### src/rtl/bus_wait_if.sv
`default_nettype none
// ============================================================================
//  Module      : bus_wait_if
//  Description : Core-side access signals and external memory signals of the
//                bus_wait block. The slave modport is the wait-state
//                generator; the master modport is its environment, which is
//                the core together with the memory.
//  Revision    : 1.0  initial release
// ============================================================================
interface bus_wait_if;
    logic [15:0] AB;
    logic        WE;
    logic [7:0]  DO;
    logic        REQ;
    logic        RDY;
    logic [7:0]  DI;
    logic [15:0] mem_addr;
    logic [7:0]  mem_wdata;
    logic        mem_we;
    logic        mem_cs;
    logic [7:0]  mem_rdata;
    logic        mem_ready;
    logic        bus_err;

    modport slave (
        input  AB, WE, DO, REQ, mem_rdata, mem_ready,
        output RDY, DI, mem_addr, mem_wdata, mem_we, mem_cs, bus_err
    );

    modport master (
        output AB, WE, DO, REQ, mem_rdata, mem_ready,
        input  RDY, DI, mem_addr, mem_wdata, mem_we, mem_cs, bus_err
    );
endinterface
`default_nettype wire

### src/rtl/bus_wait.sv
`default_nettype none
// ============================================================================
//  Module      : bus_wait
//  Description : Memory bus interface and wait-state generator. A fast access
//                passes straight through to memory in zero wait states. A
//                slow-region access, or an access the memory cannot complete,
//                is latched and stretched in WAIT until the memory is ready.
//                Optional feature macro: BUS_TIMEOUT_EN. It bounds the time
//                spent waiting on mem_ready and raises a sticky bus_err.
//  Revision    : 1.0  initial release
// ============================================================================
module bus_wait #(
    parameter logic [15:0] WAIT_BASE   = 16'hC000,
    parameter int          WAIT_CYCLES = 2,
    parameter int          TIMEOUT     = 255
) (
    input  wire logic clk,
    input  wire logic RST_N,
    bus_wait_if.slave bus
);

    localparam int WCW = (WAIT_CYCLES > 1) ? $clog2(WAIT_CYCLES) : 1;

    // Reject a zero timeout at elaboration time.
    if (TIMEOUT < 1) begin : g_timeout_range
        $error("bus_wait: TIMEOUT must be >= 1");
    end

    typedef enum logic [0:0] {
        ST_IDLE = 1'b0,
        ST_WAIT = 1'b1
    } state_t;

    state_t         state_q, state_d;
    logic [WCW-1:0] wcnt_q,  wcnt_d;
    logic [15:0]    addr_q,  addr_d;
    logic [7:0]     wdata_q, wdata_d;
    logic           we_q,    we_d;
    logic [7:0]     di_q,    di_d;
    logic           err_q,   err_d;

`ifdef BUS_TIMEOUT_EN
    localparam int TCW = $clog2(TIMEOUT + 1);
    logic [TCW-1:0] tcnt_q, tcnt_d;
`endif

    logic           is_slow;
    logic           rdy;
    logic           cs;
    logic [15:0]    maddr;
    logic [7:0]     mwdata;
    logic           mwe;

    // Next-state, counters, latches and memory strobes.
    always_comb begin
        state_d = state_q;
        wcnt_d  = wcnt_q;
        addr_d  = addr_q;
        wdata_d = wdata_q;
        we_d    = we_q;
        di_d    = di_q;
        err_d   = err_q;
`ifdef BUS_TIMEOUT_EN
        tcnt_d  = tcnt_q;
`endif
        rdy     = 1'b0;
        cs      = 1'b0;
        maddr   = bus.AB;
        mwdata  = bus.DO;
        mwe     = 1'b0;
        // A zero wait-state count turns the slow region into a fast one.
        is_slow = (bus.AB >= WAIT_BASE) && (WAIT_CYCLES != 0);

        case (state_q)
            ST_IDLE: begin
                cs  = bus.REQ;
                mwe = bus.WE & bus.REQ;
                if (!bus.REQ) begin
                    rdy = 1'b1;
                end else if (!is_slow && bus.mem_ready) begin
                    rdy = 1'b1;
                    if (!bus.WE) begin
                        di_d = bus.mem_rdata;
                    end
                end else begin
                    addr_d  = bus.AB;
                    wdata_d = bus.DO;
                    we_d    = bus.WE;
                    wcnt_d  = is_slow ? WCW'(WAIT_CYCLES - 1) : '0;
`ifdef BUS_TIMEOUT_EN
                    tcnt_d  = '0;
`endif
                    state_d = ST_WAIT;
                end
            end
            ST_WAIT: begin
                cs     = 1'b1;
                maddr  = addr_q;
                mwdata = wdata_q;
                mwe    = we_q;
                if (wcnt_q != '0) begin
                    wcnt_d = wcnt_q - WCW'(1);
                end else if (bus.mem_ready) begin
                    rdy     = 1'b1;
                    if (!we_q) begin
                        di_d = bus.mem_rdata;
                    end
                    state_d = ST_IDLE;
                end
`ifdef BUS_TIMEOUT_EN
                else if (tcnt_q == TCW'(TIMEOUT)) begin
                    // Give up on the memory: finish the access with a
                    // poisoned read value and flag the error permanently.
                    rdy     = 1'b1;
                    if (!we_q) begin
                        di_d = 8'hFF;
                    end
                    err_d   = 1'b1;
                    state_d = ST_IDLE;
                end else begin
                    tcnt_d = tcnt_q + TCW'(1);
                end
`endif
            end
            default: begin
                state_d = ST_IDLE;
            end
        endcase
    end

    // State, counters and latches; reset abandons any access in flight.
    always_ff @(posedge clk or negedge RST_N) begin
        if (!RST_N) begin
            state_q <= ST_IDLE;
            wcnt_q  <= '0;
            addr_q  <= '0;
            wdata_q <= '0;
            we_q    <= 1'b0;
            di_q    <= 8'h00;
            err_q   <= 1'b0;
`ifdef BUS_TIMEOUT_EN
            tcnt_q  <= '0;
`endif
        end else begin
            state_q <= state_d;
            wcnt_q  <= wcnt_d;
            addr_q  <= addr_d;
            wdata_q <= wdata_d;
            we_q    <= we_d;
            di_q    <= di_d;
            err_q   <= err_d;
`ifdef BUS_TIMEOUT_EN
            tcnt_q  <= tcnt_d;
`endif
        end
    end

    // RDY and chip select are forced low while reset is held, even though
    // the IDLE path would otherwise pass REQ straight through.
    assign bus.RDY       = rdy & RST_N;
    assign bus.mem_cs    = cs & RST_N;
    assign bus.mem_addr  = maddr;
    assign bus.mem_wdata = mwdata;
    assign bus.mem_we    = mwe;
    assign bus.DI        = di_q;
`ifdef BUS_TIMEOUT_EN
    assign bus.bus_err   = err_q;
`else
    assign bus.bus_err   = 1'b0;
`endif

endmodule
`default_nettype wire

### src/flat_wrapper.sv
// flat-port wrapper written by rule: the top's interface ports become plain ports
module bus_wait_flat 
#(
    parameter logic [15:0] WAIT_BASE   = 16'hC000,
    parameter int          WAIT_CYCLES = 2,
    parameter int          TIMEOUT     = 255
)
  (clk, RST_N, bus_AB, bus_WE, bus_DO, bus_REQ, bus_mem_rdata, bus_mem_ready, bus_RDY, bus_DI, bus_mem_addr, bus_mem_wdata, bus_mem_we, bus_mem_cs, bus_bus_err);
  bus_wait_if bus_i ();
  input  wire logic clk;
  input  wire logic RST_N;
  input wire logic [$bits(bus_i.AB)-1:0] bus_AB;
  input wire logic [$bits(bus_i.WE)-1:0] bus_WE;
  input wire logic [$bits(bus_i.DO)-1:0] bus_DO;
  input wire logic [$bits(bus_i.REQ)-1:0] bus_REQ;
  input wire logic [$bits(bus_i.mem_rdata)-1:0] bus_mem_rdata;
  input wire logic [$bits(bus_i.mem_ready)-1:0] bus_mem_ready;
  output wire logic [$bits(bus_i.RDY)-1:0] bus_RDY;
  output wire logic [$bits(bus_i.DI)-1:0] bus_DI;
  output wire logic [$bits(bus_i.mem_addr)-1:0] bus_mem_addr;
  output wire logic [$bits(bus_i.mem_wdata)-1:0] bus_mem_wdata;
  output wire logic [$bits(bus_i.mem_we)-1:0] bus_mem_we;
  output wire logic [$bits(bus_i.mem_cs)-1:0] bus_mem_cs;
  output wire logic [$bits(bus_i.bus_err)-1:0] bus_bus_err;
  assign bus_i.AB = bus_AB;
  assign bus_i.WE = bus_WE;
  assign bus_i.DO = bus_DO;
  assign bus_i.REQ = bus_REQ;
  assign bus_i.mem_rdata = bus_mem_rdata;
  assign bus_i.mem_ready = bus_mem_ready;
  assign bus_RDY = bus_i.RDY;
  assign bus_DI = bus_i.DI;
  assign bus_mem_addr = bus_i.mem_addr;
  assign bus_mem_wdata = bus_i.mem_wdata;
  assign bus_mem_we = bus_i.mem_we;
  assign bus_mem_cs = bus_i.mem_cs;
  assign bus_bus_err = bus_i.bus_err;
  bus_wait #(.WAIT_BASE(WAIT_BASE), .WAIT_CYCLES(WAIT_CYCLES), .TIMEOUT(TIMEOUT)) u_core (.clk(clk), .RST_N(RST_N), .bus(bus_i));
endmodule
### config.mk
export PLATFORM = ihp-sg13g2
export DESIGN_NAME = bus_wait_flat
export DESIGN_NICKNAME = d
export VERILOG_FILES = /design/src/rtl/bus_wait_if.sv /design/src/rtl/bus_wait.sv /design/src/flat_wrapper.sv
export SDC_FILE = /design/constraint.sdc
export NUM_CORES = 1
export LEC_CHECK = 0
export ABC_AREA = 1
export BUFFER_PORTS_ARGS = -buffer_cell sg13g2_buf_2
export CAP_MARGIN = 20
export CORE_MARGIN = 22
export CORE_UTILIZATION = 54
export CTS_CLUSTER_DIAMETER = 60
export DETAILED_ROUTE_END_ITERATION = 12
export PLACE_DENSITY = 0.87
export RECOVER_POWER = 100
export SKIP_LAST_GASP = 1
export SYNTH_ARGS = -nofsm -noshare
export SYNTH_HDL_FRONTEND = slang
export SYNTH_SLANG_ARGS = --single-unit
export TNS_END_PERCENT = 1
### constraint.sdc
create_clock -name clk -period 1.8 [get_ports clk]
set_clock_uncertainty 0.15 [all_clocks]
set_input_delay 0.18 -clock clk [delete_from_list [all_inputs] [get_ports clk]]
set_output_delay 0.18 -clock clk [all_outputs]
set_load 0.02 [all_outputs]
==> flow_metrics.env, run 1 <==
export IMPL_rsz0062_at_grt="no"
export IMPL_antenna_found_initial=0
export IMPL_ys_warn_count=1
export IMPL_layout_min_cycle_time_ns=1.60
export IMPL_critical_path_class="reg -> out"
export IMPL_grt_pass1_vias=1663
export IMPL_reg2reg_slack_ns=0.32
export IMPL_slew_viol_final=0
export IMPL_syn_inst=192
export IMPL_worstReg2RegEnd="u_core.bus.DI[2]$_DFFE_PN0P_"
export IMPL_place_gp_congestion=0.523
export IMPL_drtAntennaViolNets=0
export IMPL_layout_drive_gt1_share_pct=14.8
export IMPL_grt_first_pass_wirelength_microns=11500
export IMPL_finalHoldViolCount=0
export IMPL_tns_ns=0
export IMPL_wl_metal2_microns=4540
export IMPL_rows=20
export IMPL_ys_seq_area_share_pct=53.3
export IMPL_status="finished clean"
export IMPL_metal4_wirelength_microns=115
export IMPL_cp_max_fo=8
export IMPL_wire_per_inst_microns=24.2
export IMPL_min_from="bus_AB[11]"
export IMPL_critPathRequiredTime_ns=1.47
export IMPL_metal3_length_microns=3060
export IMPL_endpoint_kind="primary output"
export IMPL_maxCapViolations=0
export IMPL_hold_worst_slack_ns=0.0142
export IMPL_grt_max_degree=9
export IMPL_vias_per_cell=5.29
export IMPL_final_cell_mix="nand2_1, buf_1, dfrbpq_1"
export IMPL_tapCellCount=0
export IMPL_drt_iter0_markers=63
export IMPL_layout_setup_ws_ns=0.204
export IMPL_antennaDiodeCount=0
export IMPL_dp_hpwl_microns=5730
export IMPL_drv_fanout=0
export IMPL_clock_sinks=35
export IMPL_port_buffers=71
export IMPL_relSlewSlack_pct=90.7
export IMPL_pre_cts_ws_ns=0.447
export IMPL_dr_pass1_iters=4
export IMPL_max_clock_freq_ghz=0.626
export IMPL_wirelength_microns=7710
export IMPL_clockBufferDepth=2
export IMPL_htreeDepth=3
export IMPL_grt_usage_pct=7.36
export IMPL_setup_viol=0
export IMPL_vdd_drop_max_uv=6780
export IMPL_fp_dieW_microns=121
export IMPL_synth_avg_cell_area_sq_um=16.7
export IMPL_r2r_start="u_core.state_q$_DFF_PN0_"
export IMPL_min_path_type="in -> reg"
export IMPL_highest_layer="Metal4"
export IMPL_holdPathStages=3
export IMPL_worstPathArrival_ns=1.27
export IMPL_num_vias=1682
export IMPL_core_sq_um=5810
export IMPL_numCtsBuffers=9
export IMPL_clkLatencyLatePin_ns=0.21
export IMPL_worst_pin_slew_ns=0.232
export IMPL_fin_crit_sh_pct=88.7
export IMPL_post_cts_setup_buffer_count=0
export IMPL_drc_errors=0
export IMPL_p_per_area_nw_per_um2=520
export IMPL_cts_tree="built"
export IMPL_initial_core_util_pct=55.4
export IMPL_cts_resized=0
export IMPL_final_common_cell="nand2_1"
export IMPL_syn_area_sq_um=3220
export IMPL_p_leak_nw=119
export IMPL_ys_seq_elements=35
export IMPL_clk_pin_slew_ns=0.04
export IMPL_syn_to_final_growth_pct=38.7
export IMPL_startpoint_type="flop"
export IMPL_nNetsFinal=352
export IMPL_syn_num_nets=229
export IMPL_cts_root_buf="buf_4"
export IMPL_ff2ff_path_depth=8
export IMPL_overflow=0
export IMPL_io_pins=73
export IMPL_ys_types=15
export IMPL_min_to="u_core.addr_q[11]$_DFFE_PN0P_"
export IMPL_dieArea_sq_um=14700
export IMPL_fp_dieH_microns=121
-- flip-flops by register name, summed over array words and instances (netlist names) --
name	count
u_core.addr_q	16
u_core.bus.DI	8
u_core.wdata_q	8
u_core.state_q	1
u_core.wcnt_q	1
u_core.we_q	1
-- metal layers --
layer,GRT usage (%),up-vias
Metal1,-,887
Metal4,0,0
Metal5,0,-
Metal2,21.3,768
Metal3,9.77,27
-- power by group --
| part | internal (mW) | switching, mW |
|---|---|---|
| sequential | 1.30 | 0.0705 |
| clock | 0.191 | 0.187 |
| combinational | 0.249 | 0.315 |
| total | 1.74 | 0.573 |
-- how the worst max path moves through the flow --
stage / from / to / slack (ns) / cells after the start
CTS: u_core.state_q$_DFF_PN0_ / bus_mem_addr[6] / 0.21 / 4
finish: u_core.state_q$_DFF_PN0_ / bus_mem_addr[3] / 0.20 / 4
global placement: u_core.state_q$_DFF_PN0_ / bus_mem_wdata[1] / 0.50 / 4
detailed placement: u_core.state_q$_DFF_PN0_ / bus_mem_addr[6] / 0.45 / 4
floorplan: u_core.state_q$_DFF_PN0_ / bus_mem_addr[0] / 0.71 / 3
global route: bus_AB[15] / u_core.addr_q[13]$_DFFE_PN0P_ / 0.11 / 9
-- area by class of cell --
| type | instances | area, sq um |
|---|---|---|
| clock inverters | 5 | 27.2 |
| tie cells | 1 | 7.26 |
| multi-input cells | 144 | 1340 |
| clock buffers | 9 | 131 |
| repair buffers | 121 | 1220 |
| fillers | 250 | 1350 |
| flip-flops and latches | 35 | 1710 |
| inverters | 3 | 16.3 |
-- through the flow --
stage | power [mW] | utilization (%) | cells | area, sq um
CTS | 2.35 | 77.6 | 316 | 4510
floorplan | 1.71 | - | 192 | 3220
global placement | 1.92 | 66.8 | 273 | 3880
global route | 2.41 | 76.8 | 318 | 4460
finish | 2.32 | 76.8 | 318 | 4460
detailed placement | 1.94 | 66.8 | 273 | 3880
-- synthesized netlist by cell type --
master | instances | area, sq um
inv_4 | 1 | 10.9
nor2_2 | 2 | 21.8
nor2_1 | 6 | 43.5
buf_16 | 1 | 45.4
mux2_1 | 24 | 435
inv_1 | 2 | 10.9
tielo | 1 | 7.26
buf_2 | 3 | 27.2
a21oi_1 | 2 | 18.1
nand2_1 | 97 | 704
nand3_1 | 9 | 81.6
nand2_2 | 4 | 43.5
buf_1 | 3 | 21.8
dfrbpq_1 | 35 | 1710
buf_4 | 2 | 29.0
-- worst max-delay path: stages (launching register included) --
cell and delay [ns]:
dfrbpq_1 0.25, buf_1 0.22, buf_1 0.25, mux2_1 0.22, buf_1 0.12
-- kinds of logic after synthesis --
kind of cell,count (synthesis),synth area share (%)
buffers and inverters,12,4.51
AND/OR/NAND/NOR,118,27.8
flip-flops,35,53.3
other,1,0.226
AO/OA/AOI/OAI,2,0.564
multiplexers,24,13.5
-- repair_timing --
action / 4_1_cts / 5_1_grt
hold buffers: 29 / 2
endpoints found under the setup margin: 0 / 0
hold endpoints to repair: 29 / 2
(Power assumes the default switching activity.)
==> run 2, diff against run 1 <==
- ABC_AREA: 1 -> not set
- CTS_BUF_LIST: not set -> sg13g2_buf_8
- PLACE_DENSITY: 0.87 -> 0.88
==> run 2 against run 1 <==
- core utilization decreased by 5.4 points
- register-to-register slack got worse by 0.07 ns
- via count decreased by 29%
- maximum frequency increased by 2.7%
- final cell count decreased by 34%
- critical path depth increased by 1
- critical endpoint is now u_core.addr_q[5]$_DFFE_PN0P_
- largest power group unchanged
==> flow_metrics.env, run 2 <==
export IMPL_post_route_util_pct=71.4
export IMPL_p_leak_nw=119
export IMPL_clockBufferDepth=2
export IMPL_crit_family="buffers and inverters"
export IMPL_antenna_found_initial=0
export IMPL_clk_pin_slew_ns=0.03
export IMPL_min_path_type="in -> reg"
export IMPL_num_fill_cells=268
export IMPL_endpoint_kind="flop"
export IMPL_rows=19
export IMPL_yosys_most_used_dff="dfrbpq_1"
export IMPL_antennaDiodeCount=0
export IMPL_worstPathArrival_ns=1.45
export IMPL_worstReg2RegEnd="u_core.addr_q[5]$_DFFE_PN0P_"
export IMPL_cts_resized=0
export IMPL_cts_root_buf="buf_8"
export IMPL_synth_avg_cell_area_sq_um=25.2
export IMPL_syn_num_nets=158
export IMPL_max_clock_freq_ghz=0.643
export IMPL_drc_errors=0
export IMPL_crit_buf_inv=2
export IMPL_yosysMostFrequentCell="mux2_1"
export IMPL_num_vias=1188
export IMPL_nNetsFinal=245
export IMPL_cp_max_fo=8
export IMPL_grt_usage_pct=6.35
export IMPL_tns_ns=0
export IMPL_htreeDepth=3
export IMPL_drv_fanout=0
export IMPL_setup_viol=0
export IMPL_holdPathStages=2
export IMPL_p_per_area_nw_per_um2=641
export IMPL_seqCellArea_sq_um=1710
export IMPL_port_buffers=71
export IMPL_tapCellCount=0
export IMPL_place_gp_congestion=0.558
export IMPL_fin_crit_sh_pct=86.4
export IMPL_syn_to_final_growth_pct=25.8
export IMPL_synth_top_cell_area_share_pct=56.2
export IMPL_rsz0062_at_grt="no"
export IMPL_wire_per_inst_microns=30.2
export IMPL_syn_inst=121
export IMPL_finalHoldViolCount=0
export IMPL_metal4_wirelength_microns=13
export IMPL_largest_reg_flops=16
export IMPL_cp_slowest_cell="a21oi_1"
export IMPL_status="finished clean"
export IMPL_dp_hpwl_microns=5270
export IMPL_post_cts_setup_buffer_count=0
export IMPL_synthTopCellsByArea="dfrbpq_1, mux2_1, buf_8"
export IMPL_multi_input_comb_area_sq_um=1190
export IMPL_reg2reg_slack_ns=0.25
export IMPL_min_from="bus_mem_rdata[7]"
export IMPL_layout_drive_gt1_share_pct=21.3
export IMPL_overflow=0
export IMPL_critPathRequiredTime_ns=1.70
export IMPL_layout_min_cycle_time_ns=1.55
export IMPL_drt_iter0_markers=43
export IMPL_grt_pass1_vias=1368
export IMPL_ys_types=17
export IMPL_numCtsBuffers=9
export IMPL_slew_viol_final=0
export IMPL_syn_area_sq_um=3050
export IMPL_initial_core_util_pct=56.7
export IMPL_fp_dieH_microns=119
export IMPL_min_to="u_core.bus.DI[7]$_DFFE_PN0P_"
export IMPL_grt_max_degree=9
export IMPL_core_sq_um=5380
export IMPL_maxCapViolations=0
export IMPL_relSlewSlack_pct=82.3
export IMPL_dr_pass1_iters=3
export IMPL_vias_per_cell=5.63
export IMPL_cp_cell_sequence="nand2b_1, a21oi_1, buf_1, buf_2, mux2_1"
export IMPL_cts_tree="built"
export IMPL_grt_first_pass_wirelength_microns=9670
export IMPL_wl_metal2_microns=3510
export IMPL_ys_seq_elements=35
export IMPL_yosys_area_top_type="dfrbpq_1"
export IMPL_ys_warn_count=1
export IMPL_io_pins=73
export IMPL_vdd_drop_max_uv=7190
export IMPL_cpPeakStageDelay_ns=0.35
export IMPL_postCtsHoldBufs=0
export IMPL_startpoint_type="flop"
export IMPL_clkLatencyLatePin_ns=0.17
export IMPL_final_common_cell="mux2_1"
export IMPL_worst_pin_slew_ns=0.444
export IMPL_wirelength_microns=6370
export IMPL_top_register="u_core.addr_q"
export IMPL_drtAntennaViolNets=0
export IMPL_clock_sinks=35
export IMPL_dieArea_sq_um=14200
export IMPL_ys_seq_area_share_pct=56.2
export IMPL_ff2ff_path_depth=5
export IMPL_r2r_start="u_core.state_q$_DFF_PN0_"
export IMPL_final_cell_mix="mux2_1, buf_1, buf_2"
export IMPL_critical_path_class="reg -> reg"
export IMPL_synth_common_cells="mux2_1, dfrbpq_1, o21ai_1, inv_1"
export IMPL_metal3_length_microns=2850
export IMPL_fp_dieW_microns=119
[run 2: cell count changes after synthesis, sizes merged, moves of 2 or more]
cell,delta
nand2,-98
mux2,+33
nor2,-8
nand3,-7
o21ai,+5
buf,-2
nand2b,+2
[run 2: final cells by class]
cell class                 count  area share [%]
multi-input combinational     74            30.9
timing repair buffer          83            17.4
clock buffer                   9            5.53
inverter                       4           0.567
tie                            1           0.189
sequential                    35            44.7
clock inverter                 5           0.709
[run 2: report_power, final]
part,internal (mW),switching (mW)
combinational,0.251,0.248
sequential,1.31,0.0667
clock,0.375,0.213
total,1.93,0.529
[run 2: through the flow]
step                      cells  setup WS, ns  hold slack (ns)  area, sq um  total power [mW]
final                       211         0.245           0.0539         3840              2.46
after floorplan             121         0.738            0.127         3050              1.71
after CTS                   211         0.305           0.0491         3920              2.52
after global placement      197         0.505            0.146         3680              1.90
after global routing        211         0.120           0.0424         3840              2.56
after detailed placement    197         0.443            0.160         3680              1.93
[run 2: how the worst max path moves through the flow]
stage	cells past startpoint	to	slack [ns]	from
global route	5	u_core.bus.DI[6]$_DFFE_PN0P_	0.12	u_core.state_q$_DFF_PN0_
CTS	4	bus_mem_addr[6]	0.31	u_core.state_q$_DFF_PN0_
detailed placement	5	u_core.bus.DI[6]$_DFFE_PN0P_	0.44	u_core.state_q$_DFF_PN0_
finish	5	u_core.addr_q[5]$_DFFE_PN0P_	0.25	u_core.state_q$_DFF_PN0_
floorplan	3	bus_mem_addr[0]	0.74	u_core.state_q$_DFF_PN0_
global placement	5	u_core.bus.DI[7]$_DFFE_PN0P_	0.51	u_core.state_q$_DFF_PN0_
[run 2: cell families after synthesis]
family	after synthesis	share of synthesized area, %
multiplexers	57	33.9
AND/OR/NAND/NOR	10	3.21
other	1	0.238
buffers and inverters	11	4.16
AO/OA/AOI/OAI	7	2.26
flip-flops	35	56.2
[run 2: worst reg2reg max path: cells and delay by family, from the launching register on]
kind,cells,stage delay [ns]
AO/OA/AOI/OAI,1,0.35
multiplexers,1,0.19
AND/OR/NAND/NOR,1,0.13
buffers and inverters,2,0.41
flip-flops,1,0.20
[run 2: metal layers]
layer / track usage, % / part of all wire, %
Metal5: 0 / 0
Metal2: 15.8 / 55
Metal4: 0 / 0.20
Metal3: 10.3 / 45
==> run 3, diff against run 2 <==
- CORE_UTILIZATION: 54 -> 49
- PLACE_DENSITY: 0.88 -> 0.81
==> run 3 against run 2 <==
- design area up 0.33%
- clock-buffer cell count unchanged
- non-clock buffer count up 2
- sequential power about the same
- critical path type unchanged
- critical endpoint is now u_core.bus.DI[1]$_DFFE_PN0P_
- largest cell class unchanged
==> flow_metrics.env, run 3 (synthesized netlist as in run 2, its figures left out) <==
export IMPL_status="finished clean"
export IMPL_relSlewSlack_pct=81.7
export IMPL_ff2ff_path_depth=5
export IMPL_critPathRequiredTime_ns=1.70
export IMPL_cp_cell_sequence="buf_1, nand2b_1, o21ai_1, nor2b_1, mux2_1"
export IMPL_rsz0062_at_grt="no"
export IMPL_rows=20
export IMPL_clk_pin_slew_ns=0.03
export IMPL_holdPathStages=2
export IMPL_metal3_length_microns=2910
export IMPL_drtAntennaViolNets=0
export IMPL_dpl_instance_area_sq_um=3690
export IMPL_highest_layer="Metal4"
export IMPL_grt_max_degree=9
export IMPL_wirelength_microns=6190
export IMPL_clkLatencyLatePin_ns=0.17
export IMPL_maxCapViolations=0
export IMPL_tns_ns=0
export IMPL_grt_first_pass_wirelength_microns=9630
export IMPL_cp_slowest_cell="nor2b_1"
export IMPL_htreeDepth=3
export IMPL_port_buffers=71
export IMPL_overflow=0
export IMPL_io_pins=73
export IMPL_max_clock_freq_ghz=0.641
export IMPL_postLayoutCellArea_sq_um=3850
export IMPL_top_register="u_core.addr_q"
export IMPL_numCtsBuffers=9
export IMPL_wl_metal2_microns=3240
export IMPL_post_route_util_pct=64.7
export IMPL_grt_usage_pct=5.95
export IMPL_antennaDiodeCount=0
export IMPL_core_sq_um=5950
export IMPL_vias_per_cell=5.49
export IMPL_antenna_found_initial=0
export IMPL_dp_hpwl_microns=5140
export IMPL_num_vias=1170
export IMPL_worstPathArrival_ns=1.46
export IMPL_initial_core_util_pct=51.2
export IMPL_wire_per_inst_microns=29.1
export IMPL_dpl_cell_count=199
export IMPL_dr_pass1_iters=4
export IMPL_layout_drive_gt1_share_pct=20.7
export IMPL_min_path_type="in -> reg"
export IMPL_hold_worst_slack_ns=0.0532
export IMPL_fp_dieH_microns=123
export IMPL_fp_dieW_microns=123
export IMPL_drv_fanout=0
export IMPL_metal4_wirelength_microns=45
export IMPL_tapCellCount=0
export IMPL_cts_root_buf="buf_8"
export IMPL_drt_iter0_markers=41
export IMPL_clock_sinks=35
export IMPL_cts_tree="built"
export IMPL_fin_cells=213
export IMPL_cts_resized=0
export IMPL_setup_viol=0
export IMPL_cp_max_fo=8
export IMPL_finalHoldViolCount=0
export IMPL_critical_path_class="reg -> reg"
export IMPL_slew_viol_final=0
export IMPL_syn_to_final_growth_pct=26.2
export IMPL_final_cell_mix="mux2_1, buf_1, buf_2, dfrbpq_1"
export IMPL_dieArea_sq_um=15100
export IMPL_post_cts_setup_buffer_count=0
export IMPL_layout_min_cycle_time_ns=1.56
export IMPL_layout_setup_ws_ns=0.241
export IMPL_largest_reg_flops=16
export IMPL_p_leak_nw=159
export IMPL_drc_errors=0
export IMPL_clockBufferDepth=2
export IMPL_startpoint_type="flop"
export IMPL_place_gp_congestion=0.585
export IMPL_power_total_mw=2.45
export IMPL_num_fill_cells=294
export IMPL_postCtsHoldBufs=0
export IMPL_nNetsFinal=247
export IMPL_endpoint_kind="flop"
export IMPL_vdd_drop_max_uv=4480
export IMPL_pre_cts_ws_ns=0.421
export IMPL_worst_pin_slew_ns=0.459
export IMPL_cpPeakStageDelay_ns=0.41
export IMPL_final_common_cell="mux2_1"
export IMPL_fin_crit_sh_pct=86.6
export IMPL_grt_pass1_vias=1420
export IMPL_p_per_area_nw_per_um2=637
[run 3: report_power, final]
| group | total, mW | internal [mW] | switching [mW] |
|---|---|---|---|
| registers | 1.37 | 1.31 | 0.0619 |
| logic | 0.500 | 0.251 | 0.250 |
| clock network | 0.586 | 0.374 | 0.211 |
| total | 2.45 | 1.93 | 0.523 |
[run 3: area by class of cell]
cell class | instances | area, sq um | share of cell area, %
clock buffers | 9 | 212 | 5.51
tie cells | 1 | 7.26 | 0.189
clock inverters | 5 | 27.2 | 0.707
repair buffers | 85 | 680 | 17.7
flip-flops and latches | 35 | 1710 | 44.5
inverters | 4 | 21.8 | 0.566
multi-input cells | 74 | 1190 | 30.8
[run 3: worst paths after layout]
check                                              from                       endpoint  slack [ns]
max                            u_core.state_q$_DFF_PN0_   u_core.bus.DI[1]$_DFFE_PN0P_        0.24
min                                    bus_mem_rdata[0]   u_core.bus.DI[0]$_DFFE_PN0P_        0.05
max reg2reg                    u_core.state_q$_DFF_PN0_   u_core.bus.DI[1]$_DFFE_PN0P_        0.24
min reg2reg                u_core.bus.DI[6]$_DFFE_PN0P_   u_core.bus.DI[6]$_DFFE_PN0P_        0.16
max in group asynchronous                         RST_N   u_core.bus.DI[4]$_DFFE_PN0P_        0.91
min in group asynchronous                         RST_N  u_core.wdata_q[7]$_DFFE_PN0P_        0.08
[run 3: layer usage]
layer | GRT usage [%] | vias to the layer above
Metal5 | 0 | -
Metal4 | 0 | 0
Metal3 | 9.94 | 2
Metal2 | 14.4 | 531
Metal1 | - | 637
[run 3: critical path: cells and delay by family (launching register included)]
kind / cells / cell delay [ns]
AO/OA/AOI/OAI: 1 / 0.10
buffers and inverters: 1 / 0.15
flip-flops: 1 / 0.21
multiplexers: 1 / 0.26
AND/OR/NAND/NOR: 2 / 0.57
